==> config.mk <==
export PLATFORM = asap7
export DESIGN_NAME = control_sequencer
export DESIGN_NICKNAME = d
export VERILOG_FILES = /design/src/rtl/cu_pkg.sv /design/src/rtl/cu_decoder.sv /design/src/rtl/control_sequencer.sv
export SDC_FILE = /design/constraint.sdc
export NUM_CORES = 1
export LEC_CHECK = 0
export ABC_AREA = 1
export BUFFER_PORTS_ARGS = -buffer_cell BUFx2_ASAP7_75t_R
export CAP_MARGIN = 10
export CORE_MARGIN = 1.2
export CORE_UTILIZATION = 28
export CORNER = BC
export DETAILED_ROUTE_END_ITERATION = 7
export PLACE_DENSITY = 0.47
export SETUP_SLACK_MARGIN = 40.0
export SLEW_MARGIN = 10
export SYNTH_ARGS = -nofsm -noshare
export SYNTH_HDL_FRONTEND = slang
export SYNTH_HIERARCHICAL = 1
export SYNTH_MINIMUM_KEEP_SIZE = 0
export SYNTH_SLANG_ARGS = --single-unit
==> constraint.sdc <==
# times in ps, capacitances in fF
create_clock -name clk -period 380 [get_ports clk]
set_input_delay 38 -clock clk [delete_from_list [all_inputs] [get_ports clk]]
set_output_delay 38 -clock clk [all_outputs]
set_load 5 [all_outputs]
==> src/rtl/cu_pkg.sv <==
// ============================================================================
// Module      : cu_pkg
// Description : Shared opcode, FSM state and jump-condition types for the
//               control sequencer and its instruction decoder.
// Revision    : 1.0 - initial release
// ============================================================================
`default_nettype none

package cu_pkg;

    localparam int c_pc_w_default = 8;

    typedef enum logic [3:0] {
        OP_ALU0 = 4'h0,
        OP_ALU1 = 4'h1,
        OP_ALU2 = 4'h2,
        OP_ALU3 = 4'h3,
        OP_ALU4 = 4'h4,
        OP_ALU5 = 4'h5,
        OP_ALU6 = 4'h6,
        OP_ALU7 = 4'h7,
        OP_ST   = 4'h8,
        OP_CLC  = 4'h9,
        OP_JMP  = 4'hA,
        OP_JC   = 4'hB,
        OP_JNC  = 4'hC,
        OP_NOP0 = 4'hD,
        OP_NOP1 = 4'hE,
        OP_HALT = 4'hF
    } opcode_t;

    typedef enum logic [2:0] {
        S_FETCH  = 3'd0,
        S_DECODE = 3'd1,
        S_EXEC   = 3'd2,
        S_IMM_F  = 3'd3,
        S_IMM_L  = 3'd4,
        S_HALT   = 3'd5
    } state_t;

    typedef enum logic [1:0] {
        JC_ALWAYS = 2'd0,
        JC_IF_CY  = 2'd1,
        JC_IF_NCY = 2'd2
    } jump_cond_t;

endpackage

`default_nettype wire

==> src/rtl/cu_decoder.sv <==
// ============================================================================
// Module      : cu_decoder
// Description : Purely combinational instruction decode, IR -> datapath
//               controls and sequencing hints. Strobes here are ungated.
// Revision    : 1.0 - initial release
// ============================================================================
`default_nettype none

module cu_decoder
    import cu_pkg::*;
(
    input  logic [7:0]  i_ir,
    output logic [3:0]  o_reg_addr,
    output logic [2:0]  o_alu_code,
    output logic        o_reg_ce,
    output logic        o_cy_ce,
    output logic        o_a_ce,
    output logic        o_cy_clr,
    output logic        o_is_jump,
    output jump_cond_t  o_jump_cond,
    output logic        o_is_halt
);

    opcode_t w_op;

    always_comb begin
        w_op        = opcode_t'(i_ir[7:4]);
        o_reg_addr  = i_ir[3:0];
        o_alu_code  = 3'd0;
        o_reg_ce    = 1'b0;
        o_cy_ce     = 1'b0;
        o_a_ce      = 1'b0;
        o_cy_clr    = 1'b0;
        o_is_jump   = 1'b0;
        o_jump_cond = JC_ALWAYS;
        o_is_halt   = 1'b0;
        case (w_op)
            OP_ALU0, OP_ALU1, OP_ALU2, OP_ALU3,
            OP_ALU4, OP_ALU5, OP_ALU6, OP_ALU7: begin
                o_alu_code = i_ir[6:4];
                o_a_ce     = 1'b1;
                o_cy_ce    = 1'b1;
            end
            OP_ST:   o_reg_ce = 1'b1;
            OP_CLC:  o_cy_clr = 1'b1;
            OP_JMP: begin
                o_is_jump   = 1'b1;
                o_jump_cond = JC_ALWAYS;
            end
            OP_JC: begin
                o_is_jump   = 1'b1;
                o_jump_cond = JC_IF_CY;
            end
            OP_JNC: begin
                o_is_jump   = 1'b1;
                o_jump_cond = JC_IF_NCY;
            end
            OP_HALT: o_is_halt = 1'b1;
            default: ;
        endcase
    end

endmodule

`default_nettype wire

==> src/rtl/control_sequencer.sv <==
// ============================================================================
// Module      : control_sequencer
// Description : Fetch/decode/execute controller issuing one-cycle datapath
//               strobes; optional single-step gating via CU_SINGLE_STEP_EN.
// Revision    : 1.0 - initial release
// ============================================================================
`default_nettype none

module control_sequencer
    import cu_pkg::*;
#(
    parameter int              PC_W     = c_pc_w_default,
    parameter logic [PC_W-1:0] RESET_PC = '0
) (
    input  logic            clk,
    input  logic            nReset,
    input  logic            run,
`ifdef CU_SINGLE_STEP_EN
    input  logic            step,
`endif
    output logic [PC_W-1:0] pc_addr,
    input  logic [7:0]      instr,
    input  logic            cy_flag,
    output logic [3:0]      RegAddr,
    output logic [2:0]      ALUCode,
    output logic            RegCE,
    output logic            CY_CE,
    output logic            A_CE,
    output logic            cy_clr,
    output logic            halted
);

    localparam logic [PC_W-1:0] c_pc_one = {{(PC_W-1){1'b0}}, 1'b1};

    state_t          r_state;
    state_t          w_state_nxt;
    logic [PC_W-1:0] r_pc;
    logic [PC_W-1:0] w_pc_nxt;
    logic [PC_W-1:0] w_pc_inc;
    logic [PC_W-1:0] w_target;
    logic [7:0]      r_ir;
    logic [7:0]      w_ir_nxt;
    logic            r_taken;
    logic            w_taken_nxt;
    logic            w_go;
    logic            w_exec;

    logic            w_reg_ce;
    logic            w_cy_ce;
    logic            w_a_ce;
    logic            w_cy_clr;
    logic            w_is_jump;
    jump_cond_t      w_jump_cond;
    logic            w_is_halt;

    cu_decoder u_decoder (
        .i_ir        (r_ir),
        .o_reg_addr  (RegAddr),
        .o_alu_code  (ALUCode),
        .o_reg_ce    (w_reg_ce),
        .o_cy_ce     (w_cy_ce),
        .o_a_ce      (w_a_ce),
        .o_cy_clr    (w_cy_clr),
        .o_is_jump   (w_is_jump),
        .o_jump_cond (w_jump_cond),
        .o_is_halt   (w_is_halt)
    );

`ifdef CU_SINGLE_STEP_EN
    assign w_go = run & step;
`else
    assign w_go = run;
`endif

    // Jump target byte is fitted to the PC width: zero-extended or truncated.
    generate
        if (PC_W > 8) begin : g_target_zext
            assign w_target = {{(PC_W-8){1'b0}}, instr};
        end else begin : g_target_trunc
            assign w_target = instr[PC_W-1:0];
        end
    endgenerate

    assign w_pc_inc = r_pc + c_pc_one;

    always_comb begin
        w_state_nxt = r_state;
        w_pc_nxt    = r_pc;
        w_ir_nxt    = r_ir;
        w_taken_nxt = r_taken;
        case (r_state)
            S_FETCH: begin
                if (w_go) begin
                    w_state_nxt = S_DECODE;
                end
            end
            S_DECODE: begin
                w_ir_nxt    = instr;
                w_state_nxt = S_EXEC;
            end
            S_EXEC: begin
                if (w_is_halt) begin
                    w_state_nxt = S_HALT;
                end else begin
                    w_pc_nxt = w_pc_inc;
                    if (w_is_jump) begin
                        case (w_jump_cond)
                            JC_IF_CY:  w_taken_nxt = cy_flag;
                            JC_IF_NCY: w_taken_nxt = ~cy_flag;
                            default:   w_taken_nxt = 1'b1;
                        endcase
                        w_state_nxt = S_IMM_F;
                    end else begin
                        w_state_nxt = S_FETCH;
                    end
                end
            end
            S_IMM_F: w_state_nxt = S_IMM_L;
            S_IMM_L: begin
                w_pc_nxt    = r_taken ? w_target : w_pc_inc;
                w_state_nxt = S_FETCH;
            end
            S_HALT:  w_state_nxt = S_HALT;
            default: w_state_nxt = S_FETCH;
        endcase
    end

    always_ff @(posedge clk or negedge nReset) begin
        if (!nReset) begin
            r_state <= S_FETCH;
            r_pc    <= RESET_PC;
            r_ir    <= 8'h00;
            r_taken <= 1'b0;
        end else begin
            r_state <= w_state_nxt;
            r_pc    <= w_pc_nxt;
            r_ir    <= w_ir_nxt;
            r_taken <= w_taken_nxt;
        end
    end

    // Strobes decode from the state register, so async reset kills them at once.
    assign w_exec  = (r_state == S_EXEC);
    assign RegCE   = w_exec & w_reg_ce;
    assign CY_CE   = w_exec & w_cy_ce;
    assign A_CE    = w_exec & w_a_ce;
    assign cy_clr  = w_exec & w_cy_clr;
    assign halted  = (r_state == S_HALT);
    assign pc_addr = r_pc;

endmodule

`default_nettype wire

# [After elaboration in Yosys (flattened, before gate mapping)]
# Index checks and enable logic that the tools add are counted.
[totals] regBits=20 in_bits=12 output_inout_bits=20 wordCells=54
[op_classes] add_sub_neg=1 n_eq_ne=22 muxes=15 bitwise_logic=5 n_reduce_logical=7
[op_table] op="$eq 4x4->1 const B" n=6
[op_table] op="$eq 4x3->1 const B" n=4
[op_table] op="$mux 8" n=2
[op_table] op="$pmux 8 s2" n=1
[op_table] op="$pmux 3 s5" n=1
[op_table] op="$mux 3" n=3
[op_table] op="$add 8x1->8 const B" n=1
[op_table] op="$eq 4x2->1 const B" n=2
[op_table] op="$reduce_or 8->1" n=1
[op_table] op="$eq 3x2->1 const B" n=2
[op_table] op="$eq 3x3->1 const B" n=2
[op_table] op="$mux 1" n=5
[op_table] op="$eq 4x1->1 const B" n=1
[op_table] op="$logic_not 4->1" n=1
[op_table] op="$ne 2x2->1 const B" n=2
[op_table] op="$pmux 2 s2" n=1
[op_table] op="$and 1x1->1" n=3
[op_table] op="$eq 3x1->1 const B" n=1
[op_table] op="$logic_not 3->1" n=1
[op_table] op="$reduce_and 3->1" n=1
[op_table] op="$reduce_or 3->1" n=1
[op_table] op="$eq 2x1->1 const B" n=1
[op_table] op="$eq 2x2->1 const B" n=1
[op_table] op="$mux 2" n=1
[op_table] op="4 further kinds" n=5

# [Logic depth before layout (Yosys ltp)]
# Gate-level depths: netlist of the first run.
[depth] ltp_word=6 mapped_depth=9 ltp_nobuf=8

# [Hierarchy]
# Netlist of the first run, hierarchy kept.
[by_module_without_submodules] mod="control_sequencer" instances=1 cells_per_inst=144 area_each_um2=19.027 seq_area_each_um2=7.582
[by_module_without_submodules] mod="cu_decoder" instances=1 cells_per_inst=23 area_each_um2=2.391 seq_area_each_um2=0.000

# [Worst setup path after synthesis of the first run]
# Ideal clock, no wire load.
[synth_path] kind="reg-to-reg" startpoint="reg r_ir[5]" endpoint="reg r_pc[1] (netlist: pc_addr[1])" setup_time_ps=14.9 arrival_time_ps=188.1 required_ps=365.1 path_slack_ps=176.9 stages_incl_launch_ff=9 n_path_buf=0 period_less_slack_ps=203.1 path_cell_list="DFFASRHQNx1 -> INVx1 -> AND4x1 -> NOR2x2 -> NAND2x2 -> NAND2x2 -> INVx8 -> NAND2x1 -> NAND2x2"
[synth_between] elab_chain_cells=4
[synth_rtl] item="start, declared" line="control_sequencer.sv:41" text="logic [7:0] r_ir;"
[synth_rtl] item="start signal, assigned" line="control_sequencer.sv:137" text="r_ir <= w_ir_nxt;"
[synth_rtl] item="$eq 4x4->1" line="cu_decoder.sv:37" text="case (w_op)"
[synth_rtl] item="$mux 1" line="cu_decoder.sv:37"
[synth_rtl] item="named net w_is_halt" line="control_sequencer.sv:54" text="logic w_is_halt;"
[synth_rtl] item="$ne 2x2->1 (no line)"
[synth_rtl] item="$reduce_and 2->1 (no line)"
[synth_rtl] item="end signal, assigned" line="control_sequencer.sv:136" text="r_pc <= w_pc_nxt;"
[synth_rtl] item="end, declared" line="control_sequencer.sv:37" text="logic [PC_W-1:0] r_pc;"
# The timed path passes the listed nets, and every way through them passes these cells.
# A chain may end at the register's enable or synchronous reset.

# [Worst setup path in the final report of the first run]
[layout_path] startpoint="reg r_ir[7]" endpoint="reg r_pc[1] (netlist: pc_addr[1])"
# The elaborated chain is that of the path after synthesis.

==> results of run 1 <==
-- synthesized netlist by cell type (all sizes together) --
master     instances  area share [%]
AND3               9             3.7
AOI22              1            0.68
NOR2              24              11
AOI21              7             3.8
INV               31             7.6
XNOR2              1            0.75
BUF               10             5.1
AO21              13             5.3
AND4               1            0.48
NAND3              2             2.7
OAI21             18             9.8
OR2                2            0.82
DFFASRHQN         20              35
AND2               4             1.9
NOR3               1            0.75
OA21               1            0.48
NAND2             21             9.9
TIEHI              1            0.20
-- routing by layer --
layer	global-route usage [%]	wire length (um)
M7	0	0
M6	0	0
M5	1.14	15
M4	1.92	28
M3	7.74	178
M2	9.56	174
-- final cells by class --
| class | instances | area [um2] | area share [%] |
|---|---|---|---|
| inverter | 31 | 1.62 | 6.36 |
| sequential | 20 | 7.58 | 29.8 |
| multi-input combinational | 105 | 11.1 | 43.6 |
| timing repair buffer | 31 | 2.26 | 8.88 |
| tie | 20 | 0.875 | 3.44 |
| clock buffer | 3 | 0.219 | 0.860 |
| tap | 62 | 1.81 | 7.11 |
-- how the worst max path moves through the flow --
stage,cells after the start,end
3_3_place_gp,8,pc_addr[1]$_DFFE_PN0P_
3_5_place_dp,8,pc_addr[1]$_DFFE_PN0P_
4_1_cts,8,pc_addr[1]$_DFFE_PN0P_
2_1_floorplan,8,pc_addr[1]$_DFFE_PN0P_
5_1_grt,8,pc_addr[1]$_DFFE_PN0P_
6_report,8,pc_addr[1]$_DFFE_PN0P_
-- worst register-to-register path, stage by stage (launching register included) --
cell         delay, ps
DFFASRHQNx1         48
INVx1               36
AND4x1              40
NOR2x2              15
NAND2x2             12
NAND2x2             24
INVx8               18
NAND2x1             12
NAND2x2             10
-- sequential cells by signal, indices dropped and copies added, names as in the netlist --
| signal | flops |
|---|---|
| pc_addr | 8 |
| r_state | 3 |
| r_ir | 8 |
| r_taken | 1 |
-- power breakdown --
part / leakage (uW) / total (uW) / internal (uW) / switching (uW)
clock network: 0.000130 / 34.4 / 10.8 / 23.6
logic: 0.0100 / 411 / 150 / 261
registers: 0.00226 / 177 / 132 / 44.9
total: 0.0124 / 622 / 293 / 330
-- through the flow --
step / std cells / util [%] / power [uW] / worst slack [ps] / area (um2)
3_5_place_dp: 269 / 34.7 / 595 / 157 / 25.2
5_1_grt: 272 / 35.0 / 651 / 146 / 25.4
3_3_place_gp: 269 / 34.7 / 597 / 160 / 25.2
2_1_floorplan: 186 / - / 558 / 177 / 22.2
4_1_cts: 272 / 35.0 / 630 / 154 / 25.4
6_report: 272 / 35.0 / 622 / 154 / 25.4
-- cell families (layout without fill, tap and decap cells) --
| group | count (synthesis) | after routing |
|---|---|---|
| AND/OR/NAND/NOR | 64 | 64 |
| AO/OA/AOI/OAI | 40 | 40 |
| buffers and inverters | 41 | 65 |
| XOR/XNOR | 1 | 1 |
| other | 1 | 20 |
| flip-flops | 20 | 20 |
==> results.py, run 1 <==
metrics = {
    "global_routing": {
        "grt_max_degree": 21,
        "grt.total_usage_pct": 4.17,
        "grt_pass1_wl_um": 660,
        "grt_overflow": 0,
        "first_global_vias": 1407,
    },
    "worst_setup_path": {
        "ff2ff_path_depth": 8,
        "critPathMaxFanout": 10,
        "start_kind": "flip-flop",
        "worst-path-buf-inv": 2,
        "required_ps": 403,
        "reg2reg_from": "r_ir[7]$_DFFE_PN0P_",
        "critPathSlowestCell": "DFFASRHQNx1",
        "crit_top_cell": "NAND2x2",
        "arrival_ps": 249,
        "path_delay_family": "simple AND/OR/NAND/NOR gates",
        "slowest_delay_ps": 48,
        "crit_chain": "INVx1 > AND4x1 > NOR2x2 > NAND2x2 > NAND2x2 > INVx8 > NAND2x1 > NAND2x2",
        "crit_path_start": "r_ir[7]$_DFFE_PN0P_",
        "crit_type": "flip-flop to flip-flop",
        "reg2reg_to": "pc_addr[1]$_DFFE_PN0P_",
        "reg2reg_slack_ps": 154,
        "worstSetupEndpointType": "flip-flop",
    },
    "yosys": {
        "ys.warnings.count": 33,
        "synth_xor_xnor_area_share_pct": 0.749,
        "yosys_register_bits": 20,
        "synth-seq-area-share_pct": 35.4,
        "synth_comb_area_leader": "simple AND/OR/NAND/NOR gates",
        "synth.distinct_cells": 26,
        "syn_area_um2": 21.4,
        "yosys.area_share.simple_pct": 30.9,
        "synth_compound_area_share_pct": 20.1,
        "postSynthAreaPerCell_um2": 0.128,
        "synth_cells": 167,
        "synthAdderAreaFrac_pct": 0,
    },
    "timing": {
        "setup_viol": 0,
        "rsz0062_at_grt": "no",
        "fin_crit_ps": 226,
        "setup_tns_ps": 0,
        "timing_hold_violations_final": 0,
        "timing.hold.ws_ps": 9.26,
        "tightestPinTransition_ps": 113,
        "fmax_ghz": 4.43,
        "final_max_slew_viol_count": 0,
        "finClkSkew_ps": 2.67,
        "finalCritPeriodShare_pct": 59.4,
        "relSlewSlack_pct": 64.8,
    },
    "clocking": {
        "cts_resized": 0,
        "clkTransAtPathRegs_ps": 25,
        "cts.sinks": 20,
        "cts_setup_buffers": 0,
        "root_buffer": "BUFx2",
        "numCtsBuffers": 3,
        "cts_buffer_depth": 2,
        "h-tree-depth": 1,
        "hold_buffers": 0,
        "cts_tree": "done",
        "insertion_delay_ps": 34,
    },
    "layout": {
        "layout-drive-gt1-share_pct": 28.6,
        "final_cell_mix": "34 x BUFx2, 23 x INVx1, 21 x NOR2x1",
        "layout.nets": 224,
        "antennaDiodeCount": 0,
        "layout_commonest_cell": "BUFx2",
        "area_growth_pct": 18.8,
        "n_fill_cell": 418,
    },
    "place": {
        "gp_congestion": 0.536,
        "hpwlAfterDp_um": 321,
        "port_buffers": 31,
    },
    "min_path": {
        "hold_path.class": "input port to asynchronous set/reset pin",
    },
    "floorplan": {
        "fp.dieW_um": 11.1,
        "die_area_um2": 124,
        "initial_core_util_pct": 29.4,
        "coreArea_um2": 72.8,
        "std_cell_rows": 31,
        "ios": 32,
        "die_h_um": 11.1,
    },
    "detailed_routing": {
        "drt_iter0_markers": 21,
        "wire_per_inst_um": 1.46,
        "ant_nets": 0,
        "vias": 1424,
        "routed_wl_um": 397,
        "drt_first_pass_iters": 3,
        "viasPerCell": 5.24,
        "remaining_drc_errors": 0,
    },
    "run": {
        "cap_viol_max_count": 0,
    },
    "run_status": {
        "status": "complete, no violations",
    },
    "power_and_ir_drop": {
        "powerDensity_mw_per_mm2": 24500,
        "vdd_drop_max_v": 0.00300,
        "leakagePower_uw": 0.0124,
    },
}
(Power assumes the default switching activity.)
==> run 2: changes to the inputs <==
- ABC_AREA: 1 -> 0
- clock period: 380 -> 220 ps (I/O delays scaled with it)
==> run 2 against run 1 <==
  * Critical path depth down 1
  * Combinational power up 60%
  * Fmax up 16%
  * Count of clock-buffer cells in the layout unchanged
  * Global-route usage up 0.61 points
  * Flip-flop and latch count unchanged
  * Register-to-register slack worse by 130 ps
  * Worst hold slack worse by 5.4 ps
  * Worst setup slack worse by 130 ps
  * Wire length up 7.1%
  * Synthesized cell count down 14%
==> results.py, run 2 <==
metrics = {
    "layout": {
        "final_cell_count_no_fill": 268,
        "n_fill_cell": 333,
        "antennaDiodeCount": 0,
        "layout-drive-gt1-share_pct": 52.9,
        "layout_commonest_cell": "BUFx2",
        "area_growth_pct": 37.2,
        "layout.nets": 223,
        "final_core_util_pct": 39.8,
        "final_cell_mix": "32 x BUFx2, 20 x DFFASRHQNx1, 20 x TIEHIx1",
    },
    "yosys": {
        "synth_area_leaders": "DFFASRHQNx1 42%, AND2x2 10%, AO21x1 6.3%",
        "synth_cells": 144,
        "syn_area_um2": 18.2,
        "synth_top_area_share_pct": 41.7,
        "yosysMostFrequentCell": "INVx1",
        "synth-seq-area-share_pct": 41.7,
        "synth_largest_area_cell": "DFFASRHQNx1",
        "postSynthAreaPerCell_um2": 0.126,
        "synth.distinct_cells": 27,
        "yosys_most_used_dff": "DFFASRHQNx1",
        "yosys_register_bits": 20,
        "ys_top_cells_by_count": "25 x INVx1, 21 x AND2x2, 20 x DFFASRHQNx1",
        "ys.warnings.count": 33,
        "synthArstFlopShare_pct": 100,
    },
    "timing": {
        "fin_crit_ps": 194,
        "finClkSkew_ps": 3.71,
        "rsz0062_at_grt": "yes",
        "final_max_slew_viol_count": 0,
        "relSlewSlack_pct": 78.6,
        "setup_tns_ps": 0,
        "fmax_ghz": 5.15,
        "timing.hold.ws_ps": 3.83,
        "timing_hold_violations_final": 0,
        "tightestPinTransition_ps": 68.3,
        "finalCritPeriodShare_pct": 88.2,
        "setup_viol": 0,
    },
    "clocking": {
        "numCtsBuffers": 3,
        "cts.sinks": 20,
        "h-tree-depth": 1,
        "insertion_delay_ps": 36,
        "clkTransAtPathRegs_ps": 30,
        "cts_tree": "done",
        "root_buffer": "BUFx2",
        "cts_buffer_depth": 2,
    },
    "worst_setup_path": {
        "crit_end": "pc_addr[3]$_DFFE_PN0P_",
        "ff2ff_path_depth": 7,
        "start_kind": "flip-flop",
        "reg2reg_slack_ps": 26,
        "worstSetupEndpointType": "flip-flop",
        "crit_path_start": "r_ir[5]$_DFFE_PN0P_",
        "arrival_ps": 228,
        "critPathMaxFanout": 4,
        "crit_type": "flip-flop to flip-flop",
        "required_ps": 254,
        "reg2reg_from": "r_ir[5]$_DFFE_PN0P_",
        "reg2reg_to": "pc_addr[3]$_DFFE_PN0P_",
    },
    "global_routing": {
        "grt_max_degree": 21,
        "grt_overflow": 0,
        "first_global_vias": 1371,
        "grt_pass1_wl_um": 678,
        "grt.total_usage_pct": 4.78,
    },
    "floorplan": {
        "ios": 32,
        "std_cell_rows": 29,
        "die_h_um": 10.5,
        "coreArea_um2": 62.6,
        "die_area_um2": 109,
        "initial_core_util_pct": 29.0,
        "fp.dieW_um": 10.5,
    },
    "detailed_routing": {
        "drt_iter0_markers": 29,
        "routed_wl_um": 425,
        "vias": 1500,
        "drt_first_pass_iters": 2,
        "viasPerCell": 5.60,
        "wire_per_inst_um": 1.59,
        "remaining_drc_errors": 0,
        "ant_nets": 0,
    },
    "min_path": {
        "hold_path.class": "input port to flip-flop",
    },
    "place": {
        "gp_congestion": 0.510,
        "port_buffers": 31,
        "hpwlAfterDp_um": 312,
        "dp_cells": 246,
    },
    "run_status": {
        "status": "complete, no violations",
    },
    "power_and_ir_drop": {
        "powerDensity_mw_per_mm2": 40600,
        "vdd_drop_max_v": 0.00580,
        "leakagePower_uw": 0.0139,
        "power_uw": 1010,
    },
    "run": {
        "cap_viol_max_count": 0,
    },
}
-- run 2: cell types whose count changed after synthesis, sizes merged, moves of 5 or more --
cell	delta
OR4	+8
NAND2	-15
AND2	+18
AOI21	-7
OA211	+8
AND3	-5
OAI21	-14
OR3	+7
NOR2	-22
-- run 2: per-layer routing --
layer / part of all wire (%) / wire, um / up-vias / GRT usage [%]
M1: - / - / 581 / -
M2: 42 / 178 / 817 / 11.0
M3: 47 / 200 / 79 / 9.27
M4: 6.6 / 28 / 23 / 1.42
M5: 4.2 / 18 / 0 / 1.67
M6: 0 / 0 / 0 / 0
M7: 0 / 0 / - / 0
-- run 2: report_power, final --
| group | switching (uW) | leakage [uW] | internal, uW |
|---|---|---|---|
| combinational | 342 | 0.0114 | 315 |
| clock | 48.8 | 0.000179 | 21.3 |
| sequential | 53.8 | 0.00232 | 231 |
-- run 2: worst min path at each step --
| stage | from | to | slack, ps | cells after the start |
|---|---|---|---|---|
| floorplan | nReset | pc_addr[0]$_DFFE_PN0P_ | 5 | 0 |
| global placement | nReset | r_ir[0]$_DFFE_PN0P_ | 33 | 1 |
| detailed placement | nReset | r_ir[0]$_DFFE_PN0P_ | 33 | 1 |
| CTS | nReset | r_ir[0]$_DFFE_PN0P_ | 2 | 2 |
| global route | instr[3] | pc_addr[3]$_DFFE_PN0P_ | 0.9 | 2 |
| finish | instr[3] | pc_addr[3]$_DFFE_PN0P_ | 4 | 2 |
-- run 2: area by class of cell --
| class | instances | area [um2] | share of cell area (%) |
|---|---|---|---|
| Timing Repair Buffer | 50 | 4.18 | 16.8 |
| Tie cell | 20 | 0.875 | 3.51 |
| Sequential cell | 20 | 7.58 | 30.4 |
| Inverter | 28 | 1.40 | 5.62 |
| Tap cell | 58 | 1.69 | 6.79 |
| Clock inverter | 1 | 0.0729 | 0.293 |
| Clock buffer | 3 | 0.219 | 0.878 |
| Multi-Input combinational cell | 88 | 8.89 | 35.7 |
-- run 2: kinds of logic (layout without fill, tap and decap cells) --
group           after synthesis  after routing  share of synthesized area [%]
buf+inv                      35             82                           10.8
other cells                   1             20                          0.241
xor+xnor                      1              1                          0.883
compound gates               30             30                           17.3
simple gates                 57             57                           29.1
flops                        20             20                           41.7
-- run 2: what timing repair did --
item / 4_1_cts / 5_1_grt
hold buffers: 2 / 1
resized for setup: 11 / 8
setup buffers: 12 / 3
pin swaps: 7 / 5
setup endpoints to repair: 14 / 15
hold endpoints to repair: 21 / 4
-- run 2: worst max-delay path, cell delays in order, from the launching register on --
cell and delay [ps]:
DFFASRHQNx1 46, INVx2 11, AND2x4 17, AND3x4 19, OR3x1 26, AO21x2 25
OR4x1 23, OA211x2 26
-- run 2: metrics by stage --
stage	cell area, um2	setup WS [ps]
floorplan	19.2	31.9
global placement	22.6	26.6
global route	24.9	21.4
finish	24.9	25.9
CTS	24.3	26.5
detailed placement	22.6	25.7
==> run 3: changes to the inputs <==
- clock period: 220 -> 208 ps (I/O delays scaled with it)
==> run 3 against run 2 <==
  * The flow now finishes with violations (hold timing)
  * Global-route usage is 0.28 points higher
  * Count of clock-buffer cells in the layout stayed put
  * Clock power is 6.1% higher
  * Critical path depth stayed put
  * Critical endpoint is now pc_addr[6]$_DFFE_PN0P_
  * Largest power group unchanged
  * Highest routed layer unchanged
==> results.py, run 3 (synthesized netlist as in run 2, its figures left out) <==
metrics = {
    "clocking": {
        "insertion_delay_ps": 37,
        "clkTransAtPathRegs_ps": 31,
        "h-tree-depth": 1,
        "cts_buffer_depth": 2,
        "root_buffer": "BUFx2",
        "cts_tree": "done",
        "numCtsBuffers": 3,
        "cts.sinks": 20,
    },
    "detailed_routing": {
        "ant_nets": 0,
        "remaining_drc_errors": 0,
        "drt_iter0_markers": 20,
        "routed_wl_um": 441,
        "wire_per_inst_um": 1.60,
        "vias": 1531,
        "viasPerCell": 5.55,
        "drt_first_pass_iters": 2,
    },
    "worst_setup_path": {
        "critPathMaxFanout": 8,
        "slowest_delay_ps": 47,
        "crit_type": "flip-flop to flip-flop",
        "crit_chain": "INVx2 > AND2x4 > AND3x4 > OR3x1 > AND2x4 > OR4x1 > OA211x2",
        "ff2ff_path_depth": 7,
        "worstSetupEndpointType": "flip-flop",
        "crit_top_cell": "AND2x4",
        "start_kind": "flip-flop",
        "arrival_ps": 230,
        "required_ps": 240,
        "worst-path-buf-inv": 1,
        "path_delay_family": "simple AND/OR/NAND/NOR gates",
        "critPathSlowestCell": "DFFASRHQNx1",
        "reg2reg_to": "pc_addr[6]$_DFFE_PN0P_",
        "reg2reg_from": "r_ir[7]$_DFFE_PN0P_",
        "reg2reg_slack_ps": 11,
    },
    "timing": {
        "timing.hold.ws_ps": -2.10,
        "relSlewSlack_pct": 78.5,
        "fin_crit_ps": 197,
        "setup_tns_ps": 0,
        "timing_hold_violations_final": 5,
        "finClkSkew_ps": 4.40,
        "fmax_ghz": 5.07,
        "finalCritPeriodShare_pct": 94.9,
        "rsz0062_at_grt": "yes",
        "final_max_slew_viol_count": 0,
        "tightestPinTransition_ps": 68.7,
        "setup_viol": 0,
    },
    "floorplan": {
        "die_h_um": 10.5,
        "initial_core_util_pct": 29.0,
        "std_cell_rows": 29,
        "coreArea_um2": 62.6,
        "fp.dieW_um": 10.5,
        "ios": 32,
        "die_area_um2": 109,
    },
    "layout": {
        "layout_commonest_cell": "BUFx2",
        "layout-drive-gt1-share_pct": 54.1,
        "area_growth_pct": 42.5,
        "antennaDiodeCount": 0,
        "layout.nets": 231,
        "final_cell_mix": "29 x BUFx2, 23 x BUFx3, 20 x DFFASRHQNx1, 20 x TIEHIx1, 19 x INVx1",
    },
    "global_routing": {
        "grt_max_degree": 21,
        "grt_pass1_wl_um": 724,
        "grt_overflow": 0,
        "first_global_vias": 1473,
        "grt.total_usage_pct": 5.06,
    },
    "power_and_ir_drop": {
        "vdd_drop_max_v": 0.00671,
        "powerDensity_mw_per_mm2": 43400,
        "leakagePower_uw": 0.0150,
    },
    "place": {
        "gp_congestion": 0.519,
        "port_buffers": 31,
        "hpwlAfterDp_um": 319,
    },
    "run_status": {
        "status": "finished with violations",
        "violations": "hold timing",
    },
    "run": {
        "cap_viol_max_count": 0,
    },
    "min_path": {
        "hold_path.class": "input port to asynchronous set/reset pin",
    },
}
## run 3: worst max path at each step
stage / from / to / slack [ps] / depth (start not counted)
6_report: r_ir[7]$_DFFE_PN0P_ / pc_addr[6]$_DFFE_PN0P_ / 11 / 7
5_1_grt: r_ir[7]$_DFFE_PN0P_ / RegCE / 4 / 7
4_1_cts: r_ir[7]$_DFFE_PN0P_ / RegCE / 12 / 7
3_5_place_dp: r_ir[5]$_DFFE_PN0P_ / pc_addr[6]$_DFFE_PN0P_ / 12 / 7
3_3_place_gp: r_ir[5]$_DFFE_PN0P_ / pc_addr[3]$_DFFE_PN0P_ / 16 / 7
2_1_floorplan: r_ir[7]$_DFFE_PN0P_ / pc_addr[6]$_DFFE_PN0P_ / 20 / 7
## run 3: final cells by class
| cell class | instances | area (um2) |
|---|---|---|
| clock buffers | 3 | 0.219 |
| clock inverters | 1 | 0.0729 |
| fillers | 332 | 36.7 |
| inverters | 28 | 1.46 |
| multi-input cells | 89 | 9.01 |
| flip-flops and latches | 20 | 7.58 |
| well taps | 58 | 1.69 |
| tie cells | 20 | 0.875 |
| repair buffers | 56 | 4.93 |
| repair inverters | 1 | 0.0437 |
## run 3: layer usage
metal / wire [um] / up-vias / part of all wire (%) / track usage, %
M6: 0 / 0 / 0 / 0
M7: 0 / - / 0 / 0
M3: 214 / 75 / 49 / 10.2
M5: 15 / 0 / 3.4 / 1.44
M2: 175 / 835 / 40 / 11.3
M1: - / 600 / - / -
M4: 35 / 21 / 7.9 / 1.61
## run 3: worst register-to-register path, delay by kind of cell (launching register included)
kind / cells / stage delay, ps
DFF: 1 / 47
and+or+nand+nor: 5 / 111
buffers and inverters: 1 / 9
AOI/OAI and AO/OA: 1 / 26
## run 3: where the power goes
group          internal, uW  switching, uW
Sequential              245           58.4
Combinational           370            376
Clock                  22.5           51.9
Total                   638            486
## run 3: stage by stage
step | instances | util, % | cell area (um2) | setup slack (ps) | power [uW]
3_3_place_gp | 248 | 36.4 | 22.8 | 15.5 | 923
5_1_grt | 276 | 41.4 | 25.9 | 3.77 | 1170
4_1_cts | 268 | 40.2 | 25.1 | 11.9 | 1090
6_report | 276 | 41.4 | 25.9 | 10.7 | 1120
2_1_floorplan | 163 | - | 19.2 | 19.9 | 822
3_5_place_dp | 248 | 36.4 | 22.8 | 12.4 | 928
## run 3: timing repair
| item | 4_1_cts | 5_1_grt |
|---|---|---|
| pin swaps | 8 | 5 |
| setup endpoints to repair | 20 | 26 |
| gates cloned | 1 | 1 |
| hold buffers | 2 | 1 |
| endpoints found under the hold margin | 21 | 1 |
| resized for setup | 27 | 5 |
| setup buffers | 13 | 6 |
